[config.mk]
export PLATFORM = ihp-sg13g2
export DESIGN_NAME = div_seq
export DESIGN_NICKNAME = d
export VERILOG_FILES = /design/src/rtl/div_pkg.sv /design/src/rtl/div_seq_stat.sv /design/src/rtl/div_seq.sv
export SDC_FILE = /design/constraint.sdc
export NUM_CORES = 1
export LEC_CHECK = 0
export ABC_AREA = 1
export BUFFER_PORTS_ARGS = -buffer_cell sg13g2_buf_2
export CAP_MARGIN = 20
export CELL_PAD_IN_SITES_DETAIL_PLACEMENT = 1
export CELL_PAD_IN_SITES_GLOBAL_PLACEMENT = 2
export CORE_ASPECT_RATIO = 0.8
export CORE_MARGIN = 20
export CORE_UTILIZATION = 32
export CTS_CLUSTER_DIAMETER = 60
export CTS_CLUSTER_SIZE = 6
export DETAILED_ROUTE_END_ITERATION = 10
export PLACE_DENSITY = 0.91
export SYNTH_ARGS = -nofsm -noshare
export SYNTH_HDL_FRONTEND = slang
export SYNTH_HIERARCHICAL = 1
export SYNTH_SLANG_ARGS = --single-unit
[constraint.sdc]
create_clock -name clk -period 1.38 [get_ports clk]
set_clock_uncertainty 0.1 [all_clocks]
set_input_delay 0.276 -clock clk [delete_from_list [all_inputs] [get_ports clk]]
set_output_delay 0.276 -clock clk [all_outputs]
set_load 0.02 [all_outputs]
[src/rtl/div_pkg.sv]
// div_pkg: shared definitions for the divider sequencer.
//   W_DEF    default operand / quotient / remainder width
//   ITER_DEF default number of divider step cycles after the load edge
//   DZ_QUOT  quotient reported for a divide-by-zero (all ones)
//   state_e  sequencer states
package div_pkg;

  localparam int W_DEF    = 4;
  localparam int ITER_DEF = 4;

  localparam logic [W_DEF-1:0] DZ_QUOT = '1;

  typedef enum logic [2:0] {
    S_IDLE,
    S_LOAD,
    S_RUN,
    S_CAP,
    S_HOLD
  } state_e;

endpackage

[src/rtl/div_seq_stat.sv]
// div_seq_stat: saturating completion counters for the divider sequencer.
// Ports:
//   clk        clock, rising edge
//   rst        asynchronous active-low reset
//   take_i     a valid result is being acknowledged this cycle
//   take_dz_i  the result being acknowledged is a divide-by-zero
//   n_done_o   number of results taken (saturates at all ones)
//   n_dz_o     number of divide-by-zero results taken (saturates at all ones)
module div_seq_stat (
  input  logic        clk,
  input  logic        rst,
  input  logic        take_i,
  input  logic        take_dz_i,
  output logic [15:0] n_done_o,
  output logic [7:0]  n_dz_o
);

  logic [15:0] n_done_q;
  logic [7:0]  n_dz_q;

  always_ff @(posedge clk or negedge rst) begin
    if (!rst) begin
      n_done_q <= '0;
      n_dz_q   <= '0;
    end else if (take_i) begin
      if (n_done_q != '1) n_done_q <= n_done_q + 16'd1;
      if (take_dz_i && (n_dz_q != '1)) n_dz_q <= n_dz_q + 8'd1;
    end
  end

  assign n_done_o = n_done_q;
  assign n_dz_o   = n_dz_q;

endmodule

[src/rtl/div_seq.sv]
// div_seq: sequencer sitting in front of a W-bit shift-subtract divider.
// Accepts an operand pair (start/busy), pulses the divider load for one
// cycle, waits ITER divider steps, captures quotient/remainder and offers
// them on a valid/ack handshake. A zero divisor never starts the divider;
// it produces q=all ones, r=dividend, dz=1 one edge after acceptance.
// Optional feature macro: DIV_SEQ_STAT_EN adds saturating counters
// n_done (results taken) and n_dz (divide-by-zero results taken).
// Ports:
//   clk, rst           clock (rising edge), asynchronous active-low reset
//   start, a_in, b_in  request and operands, taken when busy=0
//   busy               high from acceptance until the result is acked
//   ld, a, b           divider load pulse and latched operands
//   ry, ra             divider quotient / remainder registers
//   q, r, valid, dz    captured result and its flags
//   ack                consumer takes the result while valid=1
//   n_done, n_dz       statistics (DIV_SEQ_STAT_EN only)
module div_seq
  import div_pkg::*;
#(
  parameter int W    = W_DEF,
  parameter int ITER = ITER_DEF
) (
  input  logic           clk,
  input  logic           rst,
  input  logic           start,
  input  logic [W-1:0]   a_in,
  input  logic [W-1:0]   b_in,
  output logic           busy,
  output logic           ld,
  output logic [W-1:0]   a,
  output logic [W-1:0]   b,
  input  logic [W-1:0]   ry,
  input  logic [2*W-1:0] ra,
  output logic [W-1:0]   q,
  output logic [W-1:0]   r,
  output logic           valid,
  output logic           dz,
  input  logic           ack
`ifdef DIV_SEQ_STAT_EN
  ,
  output logic [15:0]    n_done,
  output logic [7:0]     n_dz
`endif
);

  localparam int CNT_W = $clog2(ITER + 1);

  state_e           state_q;
  logic [CNT_W-1:0] cnt_q;
  logic             busy_q;
  logic             ld_q;
  logic             valid_q;
  logic             dz_q;
  logic [W-1:0]     a_q;
  logic [W-1:0]     b_q;
  logic [W-1:0]     q_q;
  logic [W-1:0]     r_q;

  logic             take_d;
  logic             accept_d;

  // The remainder never exceeds the divisor, so only the low half of ra
  // carries information.
  logic unused_ra_hi;
  assign unused_ra_hi = ^ra[2*W-1:W];

  // A result is consumed only while it is actually on offer.
  assign take_d   = (state_q == S_HOLD) && valid_q && ack;
  // New work is taken from IDLE, or in the same edge a held result is acked.
  assign accept_d = start && ((state_q == S_IDLE) || take_d);

  always_ff @(posedge clk or negedge rst) begin
    if (!rst) begin
      state_q <= S_IDLE;
      cnt_q   <= '0;
      busy_q  <= 1'b0;
      ld_q    <= 1'b0;
      valid_q <= 1'b0;
      dz_q    <= 1'b0;
      a_q     <= '0;
      b_q     <= '0;
      q_q     <= '0;
      r_q     <= '0;
    end else begin
      ld_q <= 1'b0;

      unique case (state_q)
        S_IDLE: ;
        S_LOAD: begin
          cnt_q   <= '0;
          state_q <= S_RUN;
        end
        S_RUN: begin
          cnt_q <= cnt_q + 1'b1;
          if (cnt_q == CNT_W'(ITER - 1)) state_q <= S_CAP;
        end
        S_CAP: begin
          q_q     <= ry;
          r_q     <= ra[W-1:0];
          dz_q    <= 1'b0;
          valid_q <= 1'b1;
          state_q <= S_HOLD;
        end
        S_HOLD: begin
          if (take_d) begin
            valid_q <= 1'b0;
            state_q <= S_IDLE;
            busy_q  <= 1'b0;
          end
        end
        default: state_q <= S_IDLE;
      endcase

      // Acceptance overrides the HOLD->IDLE exit above for back-to-back work.
      if (accept_d) begin
        a_q    <= a_in;
        b_q    <= b_in;
        busy_q <= 1'b1;
        if (b_in != '0) begin
          ld_q    <= 1'b1;
          state_q <= S_LOAD;
        end else begin
          q_q     <= {W{DZ_QUOT[0]}};
          r_q     <= a_in;
          dz_q    <= 1'b1;
          valid_q <= 1'b1;
          state_q <= S_HOLD;
        end
      end
    end
  end

  assign busy  = busy_q;
  assign ld    = ld_q;
  assign a     = a_q;
  assign b     = b_q;
  assign q     = q_q;
  assign r     = r_q;
  assign valid = valid_q;
  assign dz    = dz_q;

`ifdef DIV_SEQ_STAT_EN
  div_seq_stat u_stat (
    .clk       (clk),
    .rst       (rst),
    .take_i    (take_d),
    .take_dz_i (dz_q),
    .n_done_o  (n_done),
    .n_dz_o    (n_dz)
  );
`endif

endmodule

==> metrics.txt, run 1 <==
end of the worst register-to-register path=q[0]; Netlist Area Pre-Place=2120 µm²; remaining number of nets flagged by the antenna check after routing=0; Tot GR Track Use=0.0454; total length of routed Metal3 wires=2120 µm; Inserted Clock Buffers=5; terminating pin of the worst hold path=q[3]; Die X-Extent=131 µm; worst reg2reg startpoint=state_q[1]; number of antenna violations at the first check in global routing=0; minimum clock period after layout=1250 ps; class of the worst hold path=primary input to flip-flop; Placement Cell Area=2530 µm²; port buffer count=39; insertion delay to the later sink of the worst-skew pair=190 ps; vias in the first global route=1091; CP startpoint kind=flip-flop; Most Frequent Cell on Critical Path=sg13g2_nand3_1; area share of the largest cell type after synthesis=0.600; well tap count=0; flops & latches, synth=26; number of antenna repair diodes=0; Post-Route WL=4550 µm; gr ovfl total=0; final clock period utilization by the worst path=0.907; cells resized by post-CTS repair=0; list of cells traversed by the critical path=nor2_2, nand4_1, nand2_2, nand3_1, buf_2, buf_1, nand3_1; Synth Warn #=3; DR WL/cell=26.0 µm; drc violations=0; hold path startpoint=ry[3]; top metal layer carrying routed signals=Metal4; cell accounting for the most synthesized area=sg13g2_dfrbpq_1; final hold viol count=0; worst slack at placement=94.2 ps; instance count along the most critical hold path=3; clock transition at the registers of the reported paths=50 ps; data arrival time of the worst path=1230 ps; Power Density=1070 nW/µm²; CTS tree=done; run status=finished clean; Metal2 WL=2390 µm; area of the core=6170 µm²; clk sink count=26; highest net fanout along the worst path=8; fillers=448; final HPWL from detailed placement=3800 µm; standard cell with the maximum stage delay on the critical path=sg13g2_dfrbpq_1; type of the worst setup path=flip-flop to flip-flop; total iterations of the first detailed-routing run=4; # rows=18; max-slew violations=0; biggest area contributors in the synthesized netlist=sg13g2_dfrbpq_1 60%, sg13g2_nand2_1 9.6%, sg13g2_mux2_1 4.3%; maximum resistive drop on vdd=0.0112 V; synthesized area per cell=17.8 µm²; total leakage power=218 nW; Die H=113 µm; Detail Route Metal4 WL=46 µm; R2R depth=7; average vias per placed instance=5.58; number of top-level design ports=44; maximum number of pins on one net before global-route repair=9; final hold slack=173 ps; transition time at the pin with the least slew margin=229 ps; effective utilization at floorplan=0.344; sequential-to-total area share from yosys stat=0.600; buffers plus inverters on the worst setup path=2; relative area change from synthesis to final layout=23.8%; final core utilization=0.426; count of different cell masters after synthesis=19; count of H-tree levels built during CTS=2; fraction of final layout cells sized beyond drive strength 1=0.331; Critical Path RT=1360 ps; number of nets in the synthesized netlist=143; Final nets=199; buffer cell driving the clock tree root=sg13g2_buf_4; reg2reg setup slack=130 ps; placer's final routability congestion estimate=0.558; vias after detailed routing=977; Finish-stage setup viols=0; Setup crit end kind=flip-flop; leading cell types in the layout, fill and taps excluded=40 x sg13g2_buf_2, 28 x sg13g2_nand2_1, 26 x sg13g2_dfrbpq_1; number of buffers on the longest clock path=2; cell family with the largest share of critical-path delay=simple AND/OR/NAND/NOR gates; total power of the final layout=0.00281 W; number of max-fanout violations in the final report=0; detailed router's first-iteration violation count=91; global-route wire length before repair=7290 µm; area enclosed by the die boundary=14800 µm²; setup ws final=129 ps; Highest Clock Rate=799 MHz; number of standard cells after synthesis=119; largest incremental delay on the critical path=210 ps; worst-case headroom to the max-slew limit=0.909; most frequent standard cell in the layout excluding fill and tap cells=sg13g2_buf_2; max-cap viol count=0; cell area after layout=2630 µm²
==> power by group <==
group / switching [W] / total, W / internal, W
clock network: 0.000158 / 0.000297 / 0.000138
logic: 0.000506 / 0.000883 / 0.000377
registers: 0.000127 / 0.00163 / 0.00150
==> Yosys cell counts <==
cell type / n
sg13g2_nor4_2: 1
sg13g2_nor3_1: 1
sg13g2_buf_4: 2
sg13g2_nand3b_1: 1
sg13g2_dfrbpq_1: 26
sg13g2_mux2_1: 5
sg13g2_o21ai_1: 7
sg13g2_nor2b_1: 3
sg13g2_inv_1: 10
sg13g2_nor2_1: 6
sg13g2_nand3_1: 10
sg13g2_inv_2: 1
sg13g2_a21o_1: 1
sg13g2_nand2_2: 8
sg13g2_nor2_2: 2
sg13g2_nand4_1: 4
sg13g2_a21oi_1: 2
sg13g2_and3_1: 1
sg13g2_nand2_1: 28
==> per-layer routing <==
metal,vias to the layer above,GRT usage
Metal1,526,-
Metal3,2,0.0724
Metal4,0,0
Metal5,-,0
Metal2,449,0.115
==> per-stage QoR <==
stage	cells	setup TNS [ps]
final	175	0
after global placement	166	0
after floorplan	119	0
after CTS	173	0
after detailed placement	166	0
after global routing	175	-3.21
==> worst max path at each step <==
stage          cells past startpoint    to       start  slack, ps
6_report                           7  q[0]  state_q[1]        130
5_1_grt                            7  q[0]  state_q[1]         -3
4_1_cts                            7  q[0]  state_q[1]        110
3_5_place_dp                       7  q[0]         ack         90
3_3_place_gp                       7  q[2]         ack        140
2_1_floorplan                      7  r[1]         ack        280
==> layout make-up <==
cell class / instances / area [µm²] / share of cell area
Inverter: 11 / 61.7 / 0.0235
Sequential cell: 26 / 1270 / 0.485
Clock inverter: 2 / 10.9 / 0.00414
Clock buffer: 5 / 72.6 / 0.0276
Timing Repair Buffer: 51 / 450 / 0.171
Multi-Input combinational cell: 80 / 758 / 0.289
==> worst min-delay path, cell delays in order <==
cell,delay [ps]
sg13g2_buf_2,60
sg13g2_nand2_1,40
sg13g2_nand3_1,70
==> kinds of logic after synthesis <==
logic type             synth area share
AOI/OAI and AO/OA                0.0444
and+or+nand+nor                   0.270
buffers and inverters            0.0427
muxes                            0.0427
DFF                               0.600
==> flip-flops by register name, summed over array words and instances, names as in the netlist <==
signal / count
a: 4
b: 4
q: 4
r: 4
cnt_q: 3
state_q: 3
busy: 1
dz: 1
ld: 1
valid: 1
==> what timing repair did <==
| item | in CTS | in global routing |
|---|---|---|
| setup buffers | 0 | 2 |
| endpoints found under the setup margin | 0 | 6 |
| hold buffers | 0 | 0 |
Power figures use the tool's default switching activity.
==> run 2: changes to the inputs <==
--- a/config.mk
+++ b/config.mk
@@ -12,11 +12,12 @@
 export CELL_PAD_IN_SITES_GLOBAL_PLACEMENT = 2
 export CORE_ASPECT_RATIO = 0.8
 export CORE_MARGIN = 20
-export CORE_UTILIZATION = 32
+export CORE_UTILIZATION = 30
 export CTS_CLUSTER_DIAMETER = 60
 export CTS_CLUSTER_SIZE = 6
 export DETAILED_ROUTE_END_ITERATION = 10
-export PLACE_DENSITY = 0.91
+export GPL_TIMING_DRIVEN = 0
+export PLACE_DENSITY = 0.87
 export SYNTH_ARGS = -nofsm -noshare
 export SYNTH_HDL_FRONTEND = slang
 export SYNTH_HIERARCHICAL = 1
==> run 2 against run 1 <==
Against the previous run:
- critical path depth rose by 3
- sequential power about the same
- hold slack improved by 2.7 ps
- global-route usage down 0.19 points
- clock power up 2%
- sequential share of layout area decreased by 1.4 points
- combinational power increased by 4.1%
- maximum frequency shrank 2.6%
- setup slack worse by 33 ps
- via count increased by 2.8%
- cell area up 3.3%
- sequential cell count stayed put
- critical endpoint is now r[1]
- largest cell class unchanged
- largest power group unchanged
==> metrics.txt, run 2 (synthesis results as in run 1) <==
run status=finished clean (unchanged); Highest Clock Rate=779 MHz (was 799 MHz); fraction of final layout cells sized beyond drive strength 1=0.341 (was 0.331); detailed router's first-iteration violation count=34 (was 91); end of the worst register-to-register path=r[1] (was q[0]); drc violations=0 (unchanged); total leakage power=244 nW (was 218 nW); CP startpoint kind=flip-flop (unchanged); vias in the first global route=1130 (was 1091); setup ws final=95.6 ps (was 129 ps); count of H-tree levels built during CTS=2 (unchanged); fillers=500 (was 448); Placement Cell Area=2540 µm² (was 2530 µm²); reg2reg setup slack=100 ps (was 130 ps); final clock period utilization by the worst path=0.931 (was 0.907); vias after detailed routing=1004 (was 977); buffer cell driving the clock tree root=sg13g2_buf_4 (unchanged); area enclosed by the die boundary=15400 µm² (was 14800 µm²); number of antenna violations at the first check in global routing=0 (unchanged); worst-case headroom to the max-slew limit=0.893 (was 0.909); CTS tree=done (unchanged); transition time at the pin with the least slew margin=268 ps (was 229 ps); max-slew violations=0 (unchanged); Finish-stage setup viols=0 (unchanged); leading cell types in the layout, fill and taps excluded=42 x sg13g2_buf_2, 28 x sg13g2_nand2_1, 24 x sg13g2_dfrbpq_1 (was 40 x sg13g2_buf_2, 28 x sg13g2_nand2_1, 26 x sg13g2_dfrbpq_1); placer's final routability congestion estimate=0.571 (was 0.558); DR WL/cell=26.4 µm (was 26.0 µm); Die X-Extent=134 µm (was 131 µm); number of buffers on the longest clock path=2 (unchanged); worst slack at placement=-133 ps (was 94.2 ps); origin of the worst setup path=state_q[0] (was state_q[1]); Inserted Clock Buffers=5 (unchanged); capture point of the critical path=r[1] (was q[0]); Die H=115 µm (was 113 µm); average vias per placed instance=5.43 (was 5.58); final core utilization=0.404 (was 0.426); number of top-level design ports=44 (unchanged); insertion delay to the later sink of the worst-skew pair=190 ps (about the same); type of the worst setup path=flip-flop to flip-flop (unchanged); max-cap viol count=0 (unchanged); global-route wire length before repair=7420 µm (was 7290 µm); data arrival time of the worst path=1270 ps (was 1230 ps); maximum number of pins on one net before global-route repair=9 (unchanged); Tot GR Track Use=0.0434 (was 0.0454); Setup crit end kind=flip-flop (unchanged); number of antenna repair diodes=0 (unchanged); relative area change from synthesis to final layout=27.9% (was 23.8%); maximum resistive drop on vdd=0.00913 V (was 0.0112 V); final hold viol count=0 (unchanged); R2R depth=10 (was 7); gr ovfl total=0 (unchanged); port buffer count=39 (unchanged); minimum clock period after layout=1280 ps (was 1250 ps); final HPWL from detailed placement=3810 µm (was 3800 µm); well tap count=0 (unchanged); total iterations of the first detailed-routing run=4 (unchanged); Critical Path RT=1360 ps (about the same); clock transition at the registers of the reported paths=50 ps (about the same); Final nets=209 (was 199); worst reg2reg startpoint=state_q[0] (was state_q[1]); cell area after layout=2710 µm² (was 2630 µm²); total area of sequential cells=1280 µm² (was 1270 µm²); clk sink count=26 (unchanged); most frequent standard cell in the layout excluding fill and tap cells=sg13g2_buf_2 (unchanged); effective utilization at floorplan=0.316 (was 0.344); class of the worst hold path=primary input to flip-flop (unchanged); Post-Route WL=4890 µm (was 4550 µm); number of max-fanout violations in the final report=0 (unchanged); # rows=19 (was 18); area of the core=6720 µm² (was 6170 µm²); Power Density=1050 nW/µm² (was 1070 nW/µm²); Multi-input gate area=758 µm² (unchanged); highest net fanout along the worst path=8 (unchanged); remaining number of nets flagged by the antenna check after routing=0 (unchanged)
## run 2: per-stage QoR
stage	instances	total power [W]	TNS, ps	hold WS (ps)
after global routing	185	0.00300	-16.9	171
after detailed placement	167	0.00254	-856	179
after floorplan	119	0.00216	0	162
final	185	0.00285	0	176
after global placement	158	0.00249	0	171
after CTS	181	0.00286	0	173
## run 2: critical path: stages, from the launching register on
cell and delay (ps):
sg13g2_dfrbpq_2 200, sg13g2_nor2_2 100, sg13g2_nand4_1 110, sg13g2_buf_2 110
sg13g2_nand2_2 60, sg13g2_nand3_1 130, sg13g2_buf_4 120, sg13g2_buf_2 120
sg13g2_nand2_2 50, sg13g2_nand2_2 50, sg13g2_nand2_2 30
## run 2: power by group
part | total [W] | internal, W | switching [W]
logic | 0.000919 | 0.000396 | 0.000523
registers | 0.00163 | 0.00150 | 0.000129
clock network | 0.000302 | 0.000138 | 0.000163
## run 2: worst min-delay path by stage
stage          startpoint  endpoint  cells past startpoint
2_1_floorplan    cnt_q[1]  cnt_q[1]                      2
3_3_place_gp     cnt_q[1]  cnt_q[1]                      2
3_5_place_dp     cnt_q[1]  cnt_q[1]                      2
4_1_cts             ry[0]      q[0]                      3
5_1_grt             ry[1]      q[1]                      3
6_report            ry[3]      q[3]                      3
## run 2: layout make-up
type	count	area share
Sequential cell	26	0.471
Clock inverter	2	0.00401
Inverter	11	0.0227
Buffer	2	0.0107
Timing Repair Buffer	59	0.186
Clock buffer	5	0.0267
Multi-Input combinational cell	80	0.279
## run 2: metal layers
layer   wire length (µm)  GRT usage  part of all wire
Metal4                12          0            0.0025
Metal5                 0          0                 0
Metal3              2240     0.0710              0.46
Metal2              2640      0.107              0.54
## run 2: repair_timing
item / 4_1_cts / 5_1_grt
setup buffers: 7 / 5
pin swaps: 2 / 4
hold buffers: 0 / 0
endpoints found under the setup margin: 11 / 16
resized for setup: 2 / 2
cloned: 0 / 0
==> run 3: changes to the inputs <==
--- a/config.mk
+++ b/config.mk
@@ -11,9 +11,7 @@
 export CELL_PAD_IN_SITES_DETAIL_PLACEMENT = 1
 export CELL_PAD_IN_SITES_GLOBAL_PLACEMENT = 2
 export CORE_ASPECT_RATIO = 0.8
-export CORE_MARGIN = 20
 export CORE_UTILIZATION = 30
-export CTS_CLUSTER_DIAMETER = 60
 export CTS_CLUSTER_SIZE = 6
 export DETAILED_ROUTE_END_ITERATION = 10
 export GPL_TIMING_DRIVEN = 0
==> run 3 against run 2 <==
Against the previous run:
- utilization up 0.27 points
- maximum frequency down 5.1%
- non-clock buffer count up 2
- routed wire length down 1.9%
- critical endpoint unchanged
- largest cell class unchanged
- first-iteration DRC count down 2.9%
- clock power about the same
- critical path depth unchanged
==> metrics.txt, run 3 (synthesis results as in run 1) <==
Inserted Clock Buffers=5 (unchanged); number of cells after detailed placement=167 (unchanged); total leakage power=244 nW (about the same); total length of routed Metal3 wires=2170 µm (was 2240 µm); Power Density=1040 nW/µm² (was 1050 nW/µm²); fillers=494 (was 500); total iterations of the first detailed-routing run=4 (unchanged); insertion delay to the later sink of the worst-skew pair=200 ps (was 190 ps); top metal layer carrying routed signals=Metal4 (unchanged); # rows=19 (unchanged); Post-Route WL=4800 µm (was 4890 µm); worst slack at placement=-170 ps (was -133 ps); Setup crit end kind=flip-flop (unchanged); average vias per placed instance=5.29 (was 5.43); non-filler instance count after layout=187 (was 185); area enclosed by the die boundary=14200 µm² (was 15400 µm²); Finish-stage setup viols=0 (unchanged); max-slew violations=0 (unchanged); vias after detailed routing=990 (was 1004); number of top-level design ports=44 (unchanged); placer's final routability congestion estimate=0.538 (was 0.571); clk sink count=26 (unchanged); drc violations=0 (unchanged); max-cap viol count=0 (unchanged); port buffer count=39 (unchanged); Detail Route Metal4 WL=21 µm (was 12 µm); global-route wire length before repair=7360 µm (was 7420 µm); effective utilization at floorplan=0.316 (unchanged); DR WL/cell=25.6 µm (was 26.4 µm); cell area after layout=2730 µm² (was 2710 µm²); Highest Clock Rate=739 MHz (was 779 MHz); Metal2 WL=2610 µm (was 2640 µm); maximum number of pins on one net before global-route repair=9 (unchanged); remaining number of nets flagged by the antenna check after routing=0 (unchanged); worst-case headroom to the max-slew limit=0.895 (was 0.893); Tot GR Track Use=0.0483 (was 0.0434); area of the core=6720 µm² (unchanged); setup ws final=26.4 ps (was 95.6 ps); most frequent standard cell in the layout excluding fill and tap cells=sg13g2_buf_2 (unchanged); data arrival time of the worst path=1340 ps (was 1270 ps); CP startpoint kind=flip-flop (unchanged); maximum resistive drop on vdd=0.00940 V (was 0.00913 V); vias in the first global route=1158 (was 1130); Placement Cell Area=2540 µm² (unchanged); minimum clock period after layout=1350 ps (was 1280 ps); final hold viol count=0 (unchanged); count of H-tree levels built during CTS=2 (unchanged); highest net fanout along the worst path=8 (unchanged); Die X-Extent=129 µm (was 134 µm); buffer cell driving the clock tree root=sg13g2_buf_4 (unchanged); number of antenna repair diodes=0 (unchanged); gr ovfl total=0 (unchanged); TNS Setup=0 ps (unchanged); total area of sequential cells=1280 µm² (about the same); Critical Path RT=1370 ps (was 1360 ps); detailed router's first-iteration violation count=33 (was 34); Multi-input gate area=758 µm² (unchanged); final core utilization=0.406 (was 0.404); number of max-fanout violations in the final report=0 (unchanged); Final nets=211 (was 209); transition time at the pin with the least slew margin=264 ps (was 268 ps); type of the worst setup path=flip-flop to flip-flop (unchanged); CTS tree=done (unchanged); number of antenna violations at the first check in global routing=0 (unchanged); leading cell types in the layout, fill and taps excluded=41 x sg13g2_buf_2, 28 x sg13g2_nand2_1, 25 x sg13g2_dfrbpq_1 (was 42 x sg13g2_buf_2, 28 x sg13g2_nand2_1, 24 x sg13g2_dfrbpq_1); final clock period utilization by the worst path=0.981 (was 0.931); run status=finished clean (unchanged); class of the worst hold path=primary input to flip-flop (unchanged); Hold Buf Count CTS=0 (unchanged); well tap count=0 (unchanged); number of buffers on the longest clock path=2 (unchanged); Die H=110 µm (was 115 µm); relative area change from synthesis to final layout=28.7% (was 27.9%); clock transition at the registers of the reported paths=50 ps (about the same); final HPWL from detailed placement=3750 µm (was 3810 µm); fraction of final layout cells sized beyond drive strength 1=0.332 (was 0.341)
-- run 3: cell count changes in the layout (fill, tap and decap cells not counted), sizes merged --
cell	before	now
buf	66	68
-- run 3: report_power, final --
part,switching [W],total (W),internal [W]
combinational,0.000515,0.000914,0.000399
clock,0.000165,0.000304,0.000138
sequential,0.000127,0.00163,0.00150
-- run 3: worst paths after layout --
kind	startpoint	endpoint	slack, ps	cells past startpoint
worst max-delay path	state_q[1]	r[1]	30	10
worst min-delay path	ry[3]	q[3]	170	3
worst max register to register	state_q[1]	r[1]	30	10
worst min register to register	cnt_q[1]	cnt_q[1]	190	2
max in group asynchronous	rst	state_q[2]	640	3
min in group asynchronous	rst	q[0]	390	3
-- run 3: final cells by class --
cell class / count / share of cell area
inverter: 11 / 0.0226
sequential: 26 / 0.467
clock buffer: 5 / 0.0266
clock inverter: 2 / 0.00398
multi-input combinational: 80 / 0.278
buffer: 2 / 0.0106
timing repair buffer: 61 / 0.192
-- run 3: what timing repair did --
action	CTS	global route
pin swaps	3	6
setup buffers	8	5
gates resized for setup	2	3
setup endpoints to repair	11	11
gates cloned	0	0
-- run 3: worst max-delay path, cell delays in order, from the launching register on --
cell and delay [ps]:
sg13g2_dfrbpq_2 200, sg13g2_nor2_2 100, sg13g2_nand4_1 150, sg13g2_buf_1 120, sg13g2_nand2_2 70, sg13g2_nand3_1 150
sg13g2_buf_4 130, sg13g2_buf_4 90, sg13g2_nand2_2 40, sg13g2_nand2_2 50, sg13g2_nand2_2 30
-- run 3: metrics by stage --
step | hold slack, ps | total power, W
finish | 170 | 0.00285
detailed placement | 183 | 0.00255
global route | 157 | 0.00302
global placement | 171 | 0.00248
CTS | 166 | 0.00285
floorplan | 162 | 0.00216
-- run 3: layer usage --
| metal | vias to the layer above | global-route usage |
|---|---|---|
| Metal3 | 5 | 0.0787 |
| Metal2 | 441 | 0.118 |
| Metal4 | 0 | 0 |
| Metal5 | - | 0 |
| Metal1 | 544 | - |
